[config.mk]
export PLATFORM = asap7
export DESIGN_NAME = data_compress_arb
export DESIGN_NICKNAME = d
export VERILOG_FILES = /design/src/rtl/data_compress_pkg.sv /design/src/rtl/dc_tag_fifo.sv /design/src/rtl/data_compress_arb.sv
export SDC_FILE = /design/constraint.sdc
export NUM_CORES = 1
export LEC_CHECK = 0
export BUFFER_PORTS_ARGS = -buffer_cell BUFx2_ASAP7_75t_R
export CORE_ASPECT_RATIO = 1.1
export CORE_MARGIN = 1
export CORE_UTILIZATION = 40
export CORNER = TC
export CTS_CLUSTER_DIAMETER = 20
export CTS_CLUSTER_SIZE = 14
export DETAILED_ROUTE_END_ITERATION = 8
export GPL_TIMING_DRIVEN = 0
export PLACE_DENSITY = 0.61
export SETUP_SLACK_MARGIN = 20.0
export SYNTH_ARGS = -nofsm -noshare
export SYNTH_HDL_FRONTEND = slang
export SYNTH_SLANG_ARGS = --single-unit
[constraint.sdc]
# times in ps, capacitances in fF
create_clock -name clk -period 405 [get_ports clk]
set_input_delay 81 -clock clk [delete_from_list [all_inputs] [get_ports clk]]
set_output_delay 81 -clock clk [all_outputs]
set_load 1 [all_outputs]
[src/rtl/data_compress_pkg.sv]
// Shared types for the data_compress requester arbiter.
package data_compress_pkg;

  localparam int unsigned DW_DEF  = 8;
  localparam int unsigned ID_MAXW = 3;

  typedef enum logic [1:0] {IDLE, ARB, XFER, GAP} arb_state_e;

  // Sized for up to 8 requesters; the top narrows id to its own width.
  typedef struct packed {
    logic [ID_MAXW-1:0] id;
    logic               last;
  } tag_t;

  localparam int unsigned TAG_W = $bits(tag_t);

endpackage

[src/rtl/dc_tag_fifo.sv]
// Synchronous FIFO holding {requester id, last} for beats inside the compressor.
module dc_tag_fifo #(
  parameter int unsigned DEPTH = 4,
  parameter int unsigned W     = 4,
  parameter int unsigned CW    = $clog2(DEPTH + 1)
) (
  input  logic          clk,
  input  logic          rst,
  input  logic          push,
  input  logic [W-1:0]  din,
  input  logic          pop,
  output logic [W-1:0]  dout,
  output logic          full,
  output logic          empty,
  output logic [CW-1:0] count
);

  localparam int unsigned AW = (DEPTH > 1) ? $clog2(DEPTH) : 1;

  logic [W-1:0]  mem [DEPTH];
  logic [AW-1:0] wr_ptr, rd_ptr;
  logic          push_ok, pop_ok;

  assign full    = (count == CW'(DEPTH));
  assign empty   = (count == '0);
  assign push_ok = push & ~full;
  assign pop_ok  = pop & ~empty;
  assign dout    = mem[rd_ptr];

  always_ff @(posedge clk) begin
    if (push_ok) mem[wr_ptr] <= din;
  end

  always_ff @(posedge clk) begin
    if (rst) begin
      wr_ptr <= '0;
      rd_ptr <= '0;
      count  <= '0;
    end else begin
      if (push_ok) wr_ptr <= (wr_ptr == AW'(DEPTH - 1)) ? '0 : wr_ptr + AW'(1);
      if (pop_ok)  rd_ptr <= (rd_ptr == AW'(DEPTH - 1)) ? '0 : rd_ptr + AW'(1);
      case ({push_ok, pop_ok})
        2'b10:   count <= count + CW'(1);
        2'b01:   count <= count - CW'(1);
        default: count <= count;
      endcase
    end
  end

endmodule

[src/rtl/data_compress_arb.sv]
// Packet-granular round-robin sharing of one data_compress among NREQ streams,
// with tag-based routing of compressed bytes back to their owner.
module data_compress_arb
  import data_compress_pkg::*;
#(
  parameter int unsigned NREQ      = 4,
  parameter int unsigned DW        = DW_DEF,
  parameter int unsigned TAG_DEPTH = 4,
  parameter int unsigned IDW       = $clog2(NREQ)
) (
  input  logic               clk,
  input  logic               rst,
  input  logic [NREQ-1:0]    req_valid,
  input  logic [NREQ*DW-1:0] req_data,
  input  logic [NREQ-1:0]    req_hold,
  input  logic [NREQ-1:0]    req_last,
  output logic [NREQ-1:0]    req_ready,
  output logic [DW-1:0]      c_din,
  output logic               c_den,
  output logic               c_hold,
  input  logic               c_rdy,
  input  logic [DW-1:0]      c_dout,
  input  logic               c_vldo,
  output logic [DW-1:0]      out_data,
  output logic               out_valid,
  output logic [IDW-1:0]     out_id,
  output logic               out_last,
  output logic [IDW-1:0]     grant_id,
  output logic               busy,
  output logic               err
);

  localparam int unsigned CW = $clog2(TAG_DEPTH + 1);

  arb_state_e     state, state_n;
  logic [IDW-1:0] rr, rr_n, grant_n;
  logic [IDW-1:0] pick, pick_hi, pick_lo;
  logic           pick_hi_vld, pick_lo_vld;
  logic [DW-1:0]  sel_data;
  logic           sel_valid, sel_hold, sel_last;
  logic           xfer_ready, accept, pop;
  logic [CW-1:0]  tag_count;
  logic           tag_full, tag_empty;
  tag_t           push_tag, head;

  // Lowest valid index at or above rr, else lowest valid overall (wrap).
  always_comb begin
    pick_hi     = '0;
    pick_lo     = '0;
    pick_hi_vld = 1'b0;
    pick_lo_vld = 1'b0;
    for (int i = int'(NREQ) - 1; i >= 0; i--) begin
      if (req_valid[i]) begin
        pick_lo     = IDW'(i);
        pick_lo_vld = 1'b1;
        if (IDW'(i) >= rr) begin
          pick_hi     = IDW'(i);
          pick_hi_vld = 1'b1;
        end
      end
    end
    pick = pick_hi_vld ? pick_hi : pick_lo;
  end

  always_comb begin
    sel_data  = '0;
    sel_valid = 1'b0;
    sel_hold  = 1'b0;
    sel_last  = 1'b0;
    for (int i = 0; i < int'(NREQ); i++) begin
      if (grant_id == IDW'(i)) begin
        sel_data  = req_data[i*DW +: DW];
        sel_valid = req_valid[i];
        sel_hold  = req_hold[i];
        sel_last  = req_last[i];
      end
    end
  end

  assign xfer_ready = c_rdy & (tag_count < CW'(TAG_DEPTH));
  assign accept     = (state == XFER) & sel_valid & xfer_ready;
  assign pop        = c_vldo & ~tag_empty;
  assign busy       = (state != IDLE) | ~tag_empty;

  always_comb begin
    req_ready = '0;
    for (int i = 0; i < int'(NREQ); i++) begin
      if (state == XFER && grant_id == IDW'(i)) req_ready[i] = xfer_ready;
    end
  end

  always_comb begin
    state_n = state;
    grant_n = grant_id;
    rr_n    = rr;
    case (state)
      IDLE: if (|req_valid) state_n = ARB;
      ARB: begin
        if (pick_lo_vld) begin
          grant_n = pick;
          rr_n    = (pick == IDW'(NREQ - 1)) ? '0 : pick + IDW'(1);
          state_n = XFER;
        end else begin
          state_n = IDLE;
        end
      end
      XFER:    if (accept && sel_last) state_n = GAP;
      GAP:     state_n = (|req_valid) ? ARB : IDLE;
      default: state_n = IDLE;
    endcase
  end

  always_ff @(posedge clk) begin
    if (rst) begin
      state    <= IDLE;
      rr       <= '0;
      grant_id <= '0;
    end else begin
      state    <= state_n;
      rr       <= rr_n;
      grant_id <= grant_n;
    end
  end

  // Compressor drive and owner-tagged output path.
  always_ff @(posedge clk) begin
    if (rst) begin
      c_din     <= '0;
      c_hold    <= 1'b0;
      c_den     <= 1'b0;
      out_valid <= 1'b0;
      out_data  <= '0;
      out_id    <= '0;
      out_last  <= 1'b0;
      err       <= 1'b0;
    end else begin
      c_den     <= accept;
      out_valid <= pop;
      if (accept) begin
        c_din  <= sel_data;
        c_hold <= sel_hold;
      end
      if (pop) begin
        out_data <= c_dout;
        out_id   <= IDW'(head.id);
        out_last <= head.last;
      end
      if (c_vldo && tag_empty) err <= 1'b1;
    end
  end

  always_comb begin
    push_tag      = '0;
    push_tag.id   = ID_MAXW'(grant_id);
    push_tag.last = sel_last;
  end

  dc_tag_fifo #(
    .DEPTH (TAG_DEPTH),
    .W     (TAG_W),
    .CW    (CW)
  ) u_tag_fifo (
    .clk   (clk),
    .rst   (rst),
    .push  (accept),
    .din   (push_tag),
    .pop   (pop),
    .dout  (head),
    .full  (tag_full),
    .empty (tag_empty),
    .count (tag_count)
  );

  // Ready is gated on count, so full only matters inside the FIFO.
  logic unused_full;
  assign unused_full = tag_full;

endmodule

==> results.py, run 1 <==
metrics = {
    "critical_path": {
        "critPathKind": "flip-flop to output pin",
        "worst_r2r_startpoint": "grant_id[1]$_SDFFE_PP0P_",
        "end_kind": "output pin",
        "crit_fanout": 10,
        "crit_buf_inv": 5,
        "crit_family": "buffers and inverters",
        "cp_cell_sequence": "BUFx3 -> INVx2 -> BUFx2 -> BUFx2 -> AND3x1 -> BUFx2",
        "critPathSlowestCell": "DFFHQNx1",
        "setup.worst_path.end": "req_ready[3]",
        "reg2reg_depth": 7,
        "worstPathRequired_ps": 324,
        "cp-start-kind": "flip-flop",
        "arrival_ps": 275,
        "slowest_delay_ps": 57,
        "cpMostUsedCell": "BUFx2",
        "crit_start": "grant_id[0]$_SDFFE_PP0P_",
        "reg2reg_slack_ps": 110,
        "regToRegEndpoint": "u_tag_fifo.mem[1][0]$_DFFE_PP_",
        "crit_cells": 6,
    },
    "timing": {
        "fin_skew_ps": 6.37,
        "maxClockFrequency_mhz": 2810,
        "min_period_over_period": 0.879,
        "slew_viol_final": 0,
        "worst_pin_slew_ps": 55.5,
        "tns_ps": 0,
        "hold_viol_final": 0,
        "slew_headroom": 0.826,
        "fin_crit_ps": 356,
        "rsz0062_at_grt": "no",
        "finalSetupViolations": 0,
    },
    "final_layout": {
        "antenna_cells": 0,
        "drive_above_1_share": 0.460,
        "nets": 483,
        "areaGrowthSynthToFinish_pct": 22.9,
        "layout.cells.most_common_list": "BUFx2, INVx1, DFFHQNx1, OA211x2, NAND2x1",
        "mostFrequentLayoutCell": "BUFx2",
    },
    "global_routing": {
        "grt_max_degree": 17,
        "grt_pass1_wl_um": 1430,
        "grtUsageTotal": 0.0770,
        "grt_pass1_vias": 3136,
        "grt.overflow.total": 0,
    },
    "synth": {
        "yosysSeqAreaShare": 0.352,
        "synthArstFlopShare": 0,
        "syn_area_um2": 39.8,
        "synthFlopType": "DFFHQNx1",
        "syn_nets": 393,
        "synthCells": 337,
        "avgSynthCellArea_um2": 0.118,
        "ys_warn_count": 1,
        "synth_cell_types": 30,
        "ys_ff_latch": 48,
    },
    "routing": {
        "wl_m3_um": 395,
        "vias": 3139,
        "wl_m2_um": 350,
        "dr.pass1.iters": 4,
        "m4_length_um": 60,
        "drc": 0,
        "ant_nets": 0,
        "routedWlPerCell_um": 1.73,
        "drt_iter0_drc": 49,
        "vias_per_cell": 6.23,
        "drt-total-wl_um": 870,
    },
    "pwr": {
        "intPower_uw": 250,
        "switching_share": 0.321,
        "p_sw_uw": 118,
        "clockPowerShare": 0.179,
        "p_leak_nw": 44.5,
        "power_frac_comb": 0.346,
        "seqPwrFrac": 0.476,
        "powerDensity_nw_per_um2": 7540,
        "ir_drop_mv": 2.45,
        "finalPower_uw": 368,
    },
    "clock_tree": {
        "cts_tree": "done",
        "cts_buffers": 5,
        "cts_root_buf": "BUFx2",
        "htree_num_levels": 2,
        "cts_resized": 0,
        "clk_path_buf_depth": 2,
        "cts.sinks": 48,
        "cts_setup_buffers": 0,
        "insertion_delay_ps": 60,
        "cts_hold_buffers": 0,
        "cts.clk_slew.worst_paths_ps": 49,
    },
    "floorplanning": {
        "rows": 38,
        "design.core.area_um2": 97.0,
        "io_pins": 86,
        "die_w_um": 11.5,
        "dieArea_um2": 143,
        "initial_core_util": 0.410,
        "fp.dieH_um": 12.5,
    },
    "place": {
        "gp_congestion": 0.548,
        "port_buffers": 83,
        "hpwl_um": 698,
    },
    "job": {
        "drv_cap": 0,
    },
    "hold_path": {
        "hp-class": "input pin to flip-flop",
    },
    "status": {
        "status": "finished, final reports clean",
    },
}
[cell families after synthesis]
kind of cell | after synthesis | share of synthesized area
buf+inv | 91 | 0.128
xor+xnor | 4 | 0.0161
simple gates | 90 | 0.207
compound gates | 104 | 0.297
flops | 48 | 0.352
[cells in the mapped netlist (all sizes together), types with 3 or more instances]
library cell | count | area [µm²]
INV | 63 | 2.78
DFFHQN | 48 | 14.0
OA211 | 46 | 5.37
NAND2 | 34 | 2.97
BUF | 28 | 2.29
AO21 | 19 | 1.68
AND3 | 14 | 1.22
OA21 | 13 | 1.33
OAI21 | 13 | 1.52
OR3 | 12 | 1.05
NOR2 | 7 | 0.612
AND2 | 6 | 0.525
AND4 | 6 | 0.612
AOI21 | 6 | 0.700
XNOR2 | 4 | 0.642
OR2 | 3 | 0.262
OR4 | 3 | 0.306
[through the flow]
stage / hold WS [ps] / setup WS (ps) / cell area, µm² / utilization / instances
after global routing: 33.6 / 38.1 / 48.9 / 0.504 / 504
after global placement: 53.5 / 97.0 / 48.0 / 0.495 / 496
after CTS: 36.1 / 46.2 / 48.9 / 0.504 / 504
final: 36.6 / 48.9 / 48.9 / 0.504 / 504
after detailed placement: 53.7 / 97.7 / 48.0 / 0.495 / 496
after floorplan: 51.6 / 125 / 39.8 / - / 337
[worst min path at each step]
stage	start	end	slack, ps	cells after the start
floorplan	u_tag_fifo.mem[2][1]$_DFFE_PP_	u_tag_fifo.mem[2][1]$_DFFE_PP_	52	1
global placement	u_tag_fifo.mem[2][2]$_DFFE_PP_	u_tag_fifo.mem[2][2]$_DFFE_PP_	54	1
detailed placement	u_tag_fifo.mem[2][2]$_DFFE_PP_	u_tag_fifo.mem[2][2]$_DFFE_PP_	54	1
CTS	rst	u_tag_fifo.wr_ptr[1]$_SDFFE_PP0P_	36	2
global route	rst	u_tag_fifo.wr_ptr[1]$_SDFFE_PP0P_	34	2
finish	rst	u_tag_fifo.wr_ptr[1]$_SDFFE_PP0P_	37	2
[layer usage]
| layer | share of wire | track usage | vias up |
|---|---|---|---|
| M1 | - | - | 1313 |
| M2 | 0.40 | 0.168 | 1594 |
| M3 | 0.45 | 0.149 | 176 |
| M4 | 0.069 | 0.0210 | 56 |
| M5 | 0.072 | 0.0392 | 0 |
| M6 | 0 | 0 | 0 |
| M7 | 0 | 0 | - |
[flip-flops by register name, summed over array words and instances, names as in the netlist]
register and count:
c_den 1, c_din 8, c_hold 1, err 1, grant_id 2, out_data 8, out_id 2, out_last 1
out_valid 1, rr 2, state 2, u_tag_fifo.count 3, u_tag_fifo.mem 12, u_tag_fifo.rd_ptr 2, u_tag_fifo.wr_ptr 2
[final cells by class]
type                       count  area (µm²)
tap                           76        2.22
inverter                      63        2.78
clock inverter                 3       0.467
fill                         552        48.1
timing repair buffer          83        6.05
clock buffer                   5       0.365
buffer                        28        2.29
multi-input combinational    198        20.7
sequential                    48        14.0
[power groups by stage]
stage	Clock, mW	Sequential (mW)	Combinational (mW)
4_1_cts	0.0673	0.175	0.128
5_1_grt	0.0711	0.177	0.135
3_5_place_dp	0	0.182	0.128
3_3_place_gp	0	0.182	0.127
6_report	0.0658	0.175	0.127
2_1_floorplan	0	0.181	0.0998
(Power assumes the default switching activity.)
==> inputs of run 2 (changes only) <==
--- a/config.mk
+++ b/config.mk
@@ -6,15 +6,16 @@
 export NUM_CORES = 1
 export LEC_CHECK = 0
 export BUFFER_PORTS_ARGS = -buffer_cell BUFx2_ASAP7_75t_R
+export CAP_MARGIN = 20
 export CORE_ASPECT_RATIO = 1.1
 export CORE_MARGIN = 1
-export CORE_UTILIZATION = 40
+export CORE_UTILIZATION = 48
 export CORNER = TC
 export CTS_CLUSTER_DIAMETER = 20
 export CTS_CLUSTER_SIZE = 14
 export DETAILED_ROUTE_END_ITERATION = 8
 export GPL_TIMING_DRIVEN = 0
-export PLACE_DENSITY = 0.61
+export PLACE_DENSITY = 0.71
 export SETUP_SLACK_MARGIN = 20.0
 export SYNTH_ARGS = -nofsm -noshare
 export SYNTH_HDL_FRONTEND = slang
==> results.py, run 2 (synthesis gave the netlist of run 1 again) <==
metrics = {
    "pwr": {
        "p_leak_nw": 44.5,
        "ir_drop_mv": 2.29,
        "powerDensity_nw_per_um2": 7570,
    },
    "clock_tree": {
        "cts_tree": "done",
        "cts_resized": 0,
        "cts.clk_slew.worst_paths_ps": 48,
        "cts.sinks": 48,
        "cts_setup_buffers": 0,
        "cts_root_buf": "BUFx2",
        "clk_path_buf_depth": 2,
        "cts_hold_buffers": 0,
        "htree_num_levels": 2,
        "cts_buffers": 5,
        "insertion_delay_ps": 58,
    },
    "critical_path": {
        "cpMostUsedCell": "BUFx2",
        "arrival_ps": 274,
        "critPathSlowestCell": "DFFHQNx1",
        "worstPathRequired_ps": 324,
        "cp_cell_sequence": "BUFx3 -> INVx2 -> BUFx2 -> BUFx2 -> AND3x1 -> BUFx2",
        "crit_buf_inv": 5,
        "crit_fanout": 10,
        "cp-start-kind": "flip-flop",
        "end_kind": "output pin",
        "crit_family": "buffers and inverters",
        "slowest_delay_ps": 57,
        "critPathKind": "flip-flop to output pin",
    },
    "final_layout": {
        "multi_input_area_um2": 20.7,
        "antenna_cells": 0,
        "layout.cells.most_common_list": "BUFx2, INVx1, DFFHQNx1, OA211x2, NAND2x1",
        "top_register": "u_tag_fifo.mem",
        "largest_reg_flops": 12,
        "drive_above_1_share": 0.460,
        "largest_registers": "u_tag_fifo.mem x12, c_din x8, out_data x8",
        "nets": 483,
        "final_cell_area_um2": 48.7,
        "n_fill_cell": 464,
        "register_area_um2": 14.0,
        "areaGrowthSynthToFinish_pct": 22.4,
        "mostFrequentLayoutCell": "BUFx2",
    },
    "global_routing": {
        "grtUsageTotal": 0.0837,
        "grt_pass1_wl_um": 1340,
        "grt_pass1_vias": 3146,
        "grt_max_degree": 17,
        "grt.overflow.total": 0,
    },
    "timing": {
        "min_period_over_period": 0.876,
        "finalSetupViolations": 0,
        "fin_skew_ps": 6.17,
        "maxClockFrequency_mhz": 2820,
        "slew_viol_final": 0,
        "hold_viol_final": 0,
        "fin_ws_ps": 50.1,
        "rsz0062_at_grt": "no",
        "fin_crit_ps": 355,
        "slew_headroom": 0.818,
        "tns_ps": 0,
        "worst_pin_slew_ps": 58.4,
    },
    "hold_path": {
        "hp-class": "input pin to flip-flop",
    },
    "place": {
        "hpwl_um": 661,
        "pre_cts_ws_ps": 98.6,
        "dpl_cell_area_um2": 47.9,
        "port_buffers": 83,
        "gp_congestion": 0.541,
    },
    "routing": {
        "ant_nets": 0,
        "m4_length_um": 73,
        "vias_per_cell": 6.47,
        "drt_iter0_drc": 53,
        "routedWlPerCell_um": 1.68,
        "wl_m3_um": 384,
        "dr.pass1.iters": 4,
        "wl_m2_um": 315,
        "vias": 3222,
        "drc": 0,
        "drt-total-wl_um": 839,
    },
    "job": {
        "drv_cap": 0,
    },
    "floorplanning": {
        "rows": 35,
        "die_w_um": 10.7,
        "design.core.area_um2": 81.6,
        "initial_core_util": 0.487,
        "io_pins": 86,
        "dieArea_um2": 123,
        "fp.dieH_um": 11.5,
    },
    "status": {
        "status": "finished, final reports clean",
    },
}
## run 2: cell counts in the layout (fill, tap and decap cells not counted)
Identical to the previous run, type by type.
## run 2: final timing paths
path / cells after the start / endpoint / slack [ps] / from
worst min-delay path: 2 / u_tag_fifo.wr_ptr[1]$_SDFFE_PP0P_ / 39 / rst
worst max-delay path: 6 / req_ready[1] / 50 / grant_id[0]$_SDFFE_PP0P_
worst max register to register: 7 / u_tag_fifo.count[2]$_SDFFE_PP0P_ / 108 / grant_id[1]$_SDFFE_PP0P_
worst min register to register: 1 / u_tag_fifo.mem[2][1]$_DFFE_PP_ / 52 / u_tag_fifo.mem[2][1]$_DFFE_PP_
## run 2: power by group
part	leakage, nW	switching [mW]	internal [mW]
Sequential	10.6	0.0107	0.165
Combinational	33.2	0.0585	0.0685
Clock	0.637	0.0493	0.0168
Total	44.5	0.118	0.250
## run 2: metrics by stage
| step | hold slack [ps] | utilization | std cells | power (mW) |
|---|---|---|---|---|
| after floorplan | 51.6 | - | 337 | 0.281 |
| after global placement | 53.7 | 0.586 | 490 | 0.308 |
| after detailed placement | 54.1 | 0.586 | 490 | 0.309 |
| after CTS | 38.1 | 0.596 | 498 | 0.370 |
| after global routing | 37.1 | 0.596 | 498 | 0.382 |
| final | 39.2 | 0.596 | 498 | 0.369 |
## run 2: area by class of cell
cell class | count | share of cell area
Buffer | 28 | 0.0470
Clock buffer | 5 | 0.00749
Clock inverter | 3 | 0.00958
Inverter | 63 | 0.0572
Multi-Input combinational cell | 198 | 0.425
Sequential cell | 48 | 0.287
Tap cell | 70 | 0.0419
Timing Repair Buffer | 83 | 0.124
## run 2: layer usage
layer,up-vias,part of all wire,GRT usage
M1,1313,-,-
M2,1665,0.38,0.180
M3,190,0.46,0.159
M4,54,0.087,0.0296
M5,0,0.077,0.0433
M6,0,0,0
M7,-,0,0
==> inputs of run 3 (changes only) <==
--- a/config.mk
+++ b/config.mk
@@ -7,15 +7,17 @@
 export LEC_CHECK = 0
 export BUFFER_PORTS_ARGS = -buffer_cell BUFx2_ASAP7_75t_R
 export CAP_MARGIN = 20
+export CELL_PAD_IN_SITES_DETAIL_PLACEMENT = 1
+export CELL_PAD_IN_SITES_GLOBAL_PLACEMENT = 1
 export CORE_ASPECT_RATIO = 1.1
 export CORE_MARGIN = 1
-export CORE_UTILIZATION = 48
+export CORE_UTILIZATION = 44
 export CORNER = TC
 export CTS_CLUSTER_DIAMETER = 20
 export CTS_CLUSTER_SIZE = 14
 export DETAILED_ROUTE_END_ITERATION = 8
 export GPL_TIMING_DRIVEN = 0
-export PLACE_DENSITY = 0.71
+export PLACE_DENSITY = 0.84
 export SETUP_SLACK_MARGIN = 20.0
 export SYNTH_ARGS = -nofsm -noshare
 export SYNTH_HDL_FRONTEND = slang
==> results.py, run 3 (synthesis gave the netlist of run 1 again) <==
metrics = {
    "job": {
        "drv_cap": 0,
    },
    "routing": {
        "drc": 0,
        "drt_iter0_drc": 71,
        "routedWlPerCell_um": 1.81,
        "vias_per_cell": 6.35,
        "vias": 3174,
        "ant_nets": 0,
        "dr.pass1.iters": 3,
        "drt-total-wl_um": 905,
    },
    "critical_path": {
        "critPathKind": "flip-flop to output pin",
        "arrival_ps": 277,
        "worst_r2r_startpoint": "grant_id[1]$_SDFFE_PP0P_",
        "cp-start-kind": "flip-flop",
        "crit_fanout": 10,
        "end_kind": "output pin",
        "cp_cell_sequence": "BUFx3 -> INVx2 -> BUFx2 -> BUFx2 -> AND3x1 -> BUFx2",
        "regToRegEndpoint": "u_tag_fifo.count[2]$_SDFFE_PP0P_",
        "critPathSlowestCell": "DFFHQNx1",
        "worstPathRequired_ps": 324,
        "cpMostUsedCell": "BUFx2",
        "slowest_delay_ps": 57,
        "reg2reg_depth": 7,
        "reg2reg_slack_ps": 104,
    },
    "global_routing": {
        "grt.overflow.total": 0,
        "grt_max_degree": 17,
        "grt_pass1_wl_um": 1460,
        "grtUsageTotal": 0.0839,
        "grt_pass1_vias": 3120,
    },
    "status": {
        "status": "finished, final reports clean",
    },
    "final_layout": {
        "top_register": "u_tag_fifo.mem",
        "drive_above_1_share": 0.460,
        "layout.cells.most_common_list": "BUFx2, INVx1, DFFHQNx1, OA211x2, NAND2x1",
        "antenna_cells": 0,
        "final_cell_area_um2": 48.8,
        "mostFrequentLayoutCell": "BUFx2",
        "nets": 483,
        "largest_registers": "u_tag_fifo.mem x12, c_din x8, out_data x8",
        "areaGrowthSynthToFinish_pct": 22.6,
        "largest_reg_flops": 12,
    },
    "floorplanning": {
        "design.core.area_um2": 87.7,
        "dieArea_um2": 132,
        "io_pins": 86,
        "fp.dieH_um": 12.0,
        "die_w_um": 11.1,
        "initial_core_util": 0.454,
        "rows": 36,
    },
    "pwr": {
        "ir_drop_mv": 1.91,
        "powerDensity_nw_per_um2": 7570,
        "finalPower_uw": 369,
        "p_leak_nw": 44.5,
    },
    "timing": {
        "fin_crit_ps": 358,
        "fin_ws_ps": 46.9,
        "worst_pin_slew_ps": 57.6,
        "min_period_over_period": 0.884,
        "slew_viol_final": 0,
        "maxClockFrequency_mhz": 2790,
        "whs_ps": 39.8,
        "fin_skew_ps": 6.69,
        "tns_ps": 0,
        "slew_headroom": 0.820,
        "finalSetupViolations": 0,
        "rsz0062_at_grt": "no",
        "hold_viol_final": 0,
    },
    "hold_path": {
        "hp-class": "input pin to flip-flop",
        "holdPathEnd": "u_tag_fifo.wr_ptr[1]$_SDFFE_PP0P_",
        "hold_depth": 2,
        "hold_path_startpoint": "rst",
    },
    "clock_tree": {
        "cts_tree": "done",
        "cts_hold_buffers": 0,
        "htree_num_levels": 2,
        "cts_buffers": 5,
        "cts_resized": 0,
        "cts.sinks": 48,
        "insertion_delay_ps": 60,
        "cts_root_buf": "BUFx2",
        "clk_path_buf_depth": 2,
        "cts.clk_slew.worst_paths_ps": 48,
        "cts_setup_buffers": 0,
    },
    "place": {
        "hpwl_um": 738,
        "pre_cts_ws_ps": 94.7,
        "gp_congestion": 0.542,
        "port_buffers": 83,
        "dpl_cell_area_um2": 47.9,
    },
}
## run 3: cell type report
type,instances,area (µm²)
Buffer,28,2.29
Clock buffer,5,0.365
Clock inverter,3,0.467
Fill cell,692,38.9
Inverter,63,2.78
Multi-Input combinational cell,198,20.7
Sequential cell,48,14.0
Tap cell,72,2.10
Timing Repair Buffer,83,6.05
## run 3: per-stage QoR
step,std cells,util
global placement,492,0.547
CTS,500,0.556
detailed placement,492,0.547
floorplan,337,-
global route,500,0.556
finish,500,0.556
## run 3: worst max path at each step
stage,startpoint,end,slack (ps),cells past startpoint
after floorplan,grant_id[1]$_SDFFE_PP0P_,u_tag_fifo.mem[1][2]$_DFFE_PP_,125,7
after global placement,req_valid[3],c_din[5]$_SDFFE_PP0P_,99,7
after detailed placement,req_valid[3],u_tag_fifo.mem[1][0]$_DFFE_PP_,95,7
after CTS,grant_id[0]$_SDFFE_PP0P_,req_ready[3],44,6
after global routing,grant_id[0]$_SDFFE_PP0P_,req_ready[1],35,6
final,grant_id[0]$_SDFFE_PP0P_,req_ready[3],47,6
## run 3: where the power goes
part	switching [mW]	total, mW	internal, mW
logic	0.0588	0.127	0.0686
registers	0.0107	0.175	0.165
clock network	0.0496	0.0664	0.0168
total	0.119	0.369	0.250
## run 3: critical path, delay by kind of cell, from the launching register on
| family | cells | cell delay (ps) |
|---|---|---|
| buf+inv | 5 | 128 |
| flops | 1 | 57 |
| simple gates | 1 | 30 |
## run 3: routing by layer
metal / track usage / wire length [µm] / part of all wire / vias up
M7: 0 / 0 / 0 / -
M4: 0.0234 / 58 / 0.064 / 63
M5: 0.0331 / 51 / 0.056 / 0
M2: 0.186 / 351 / 0.39 / 1655
M1: - / - / - / 1313
M6: 0 / 0 / 0 / 0
M3: 0.168 / 444 / 0.49 / 143
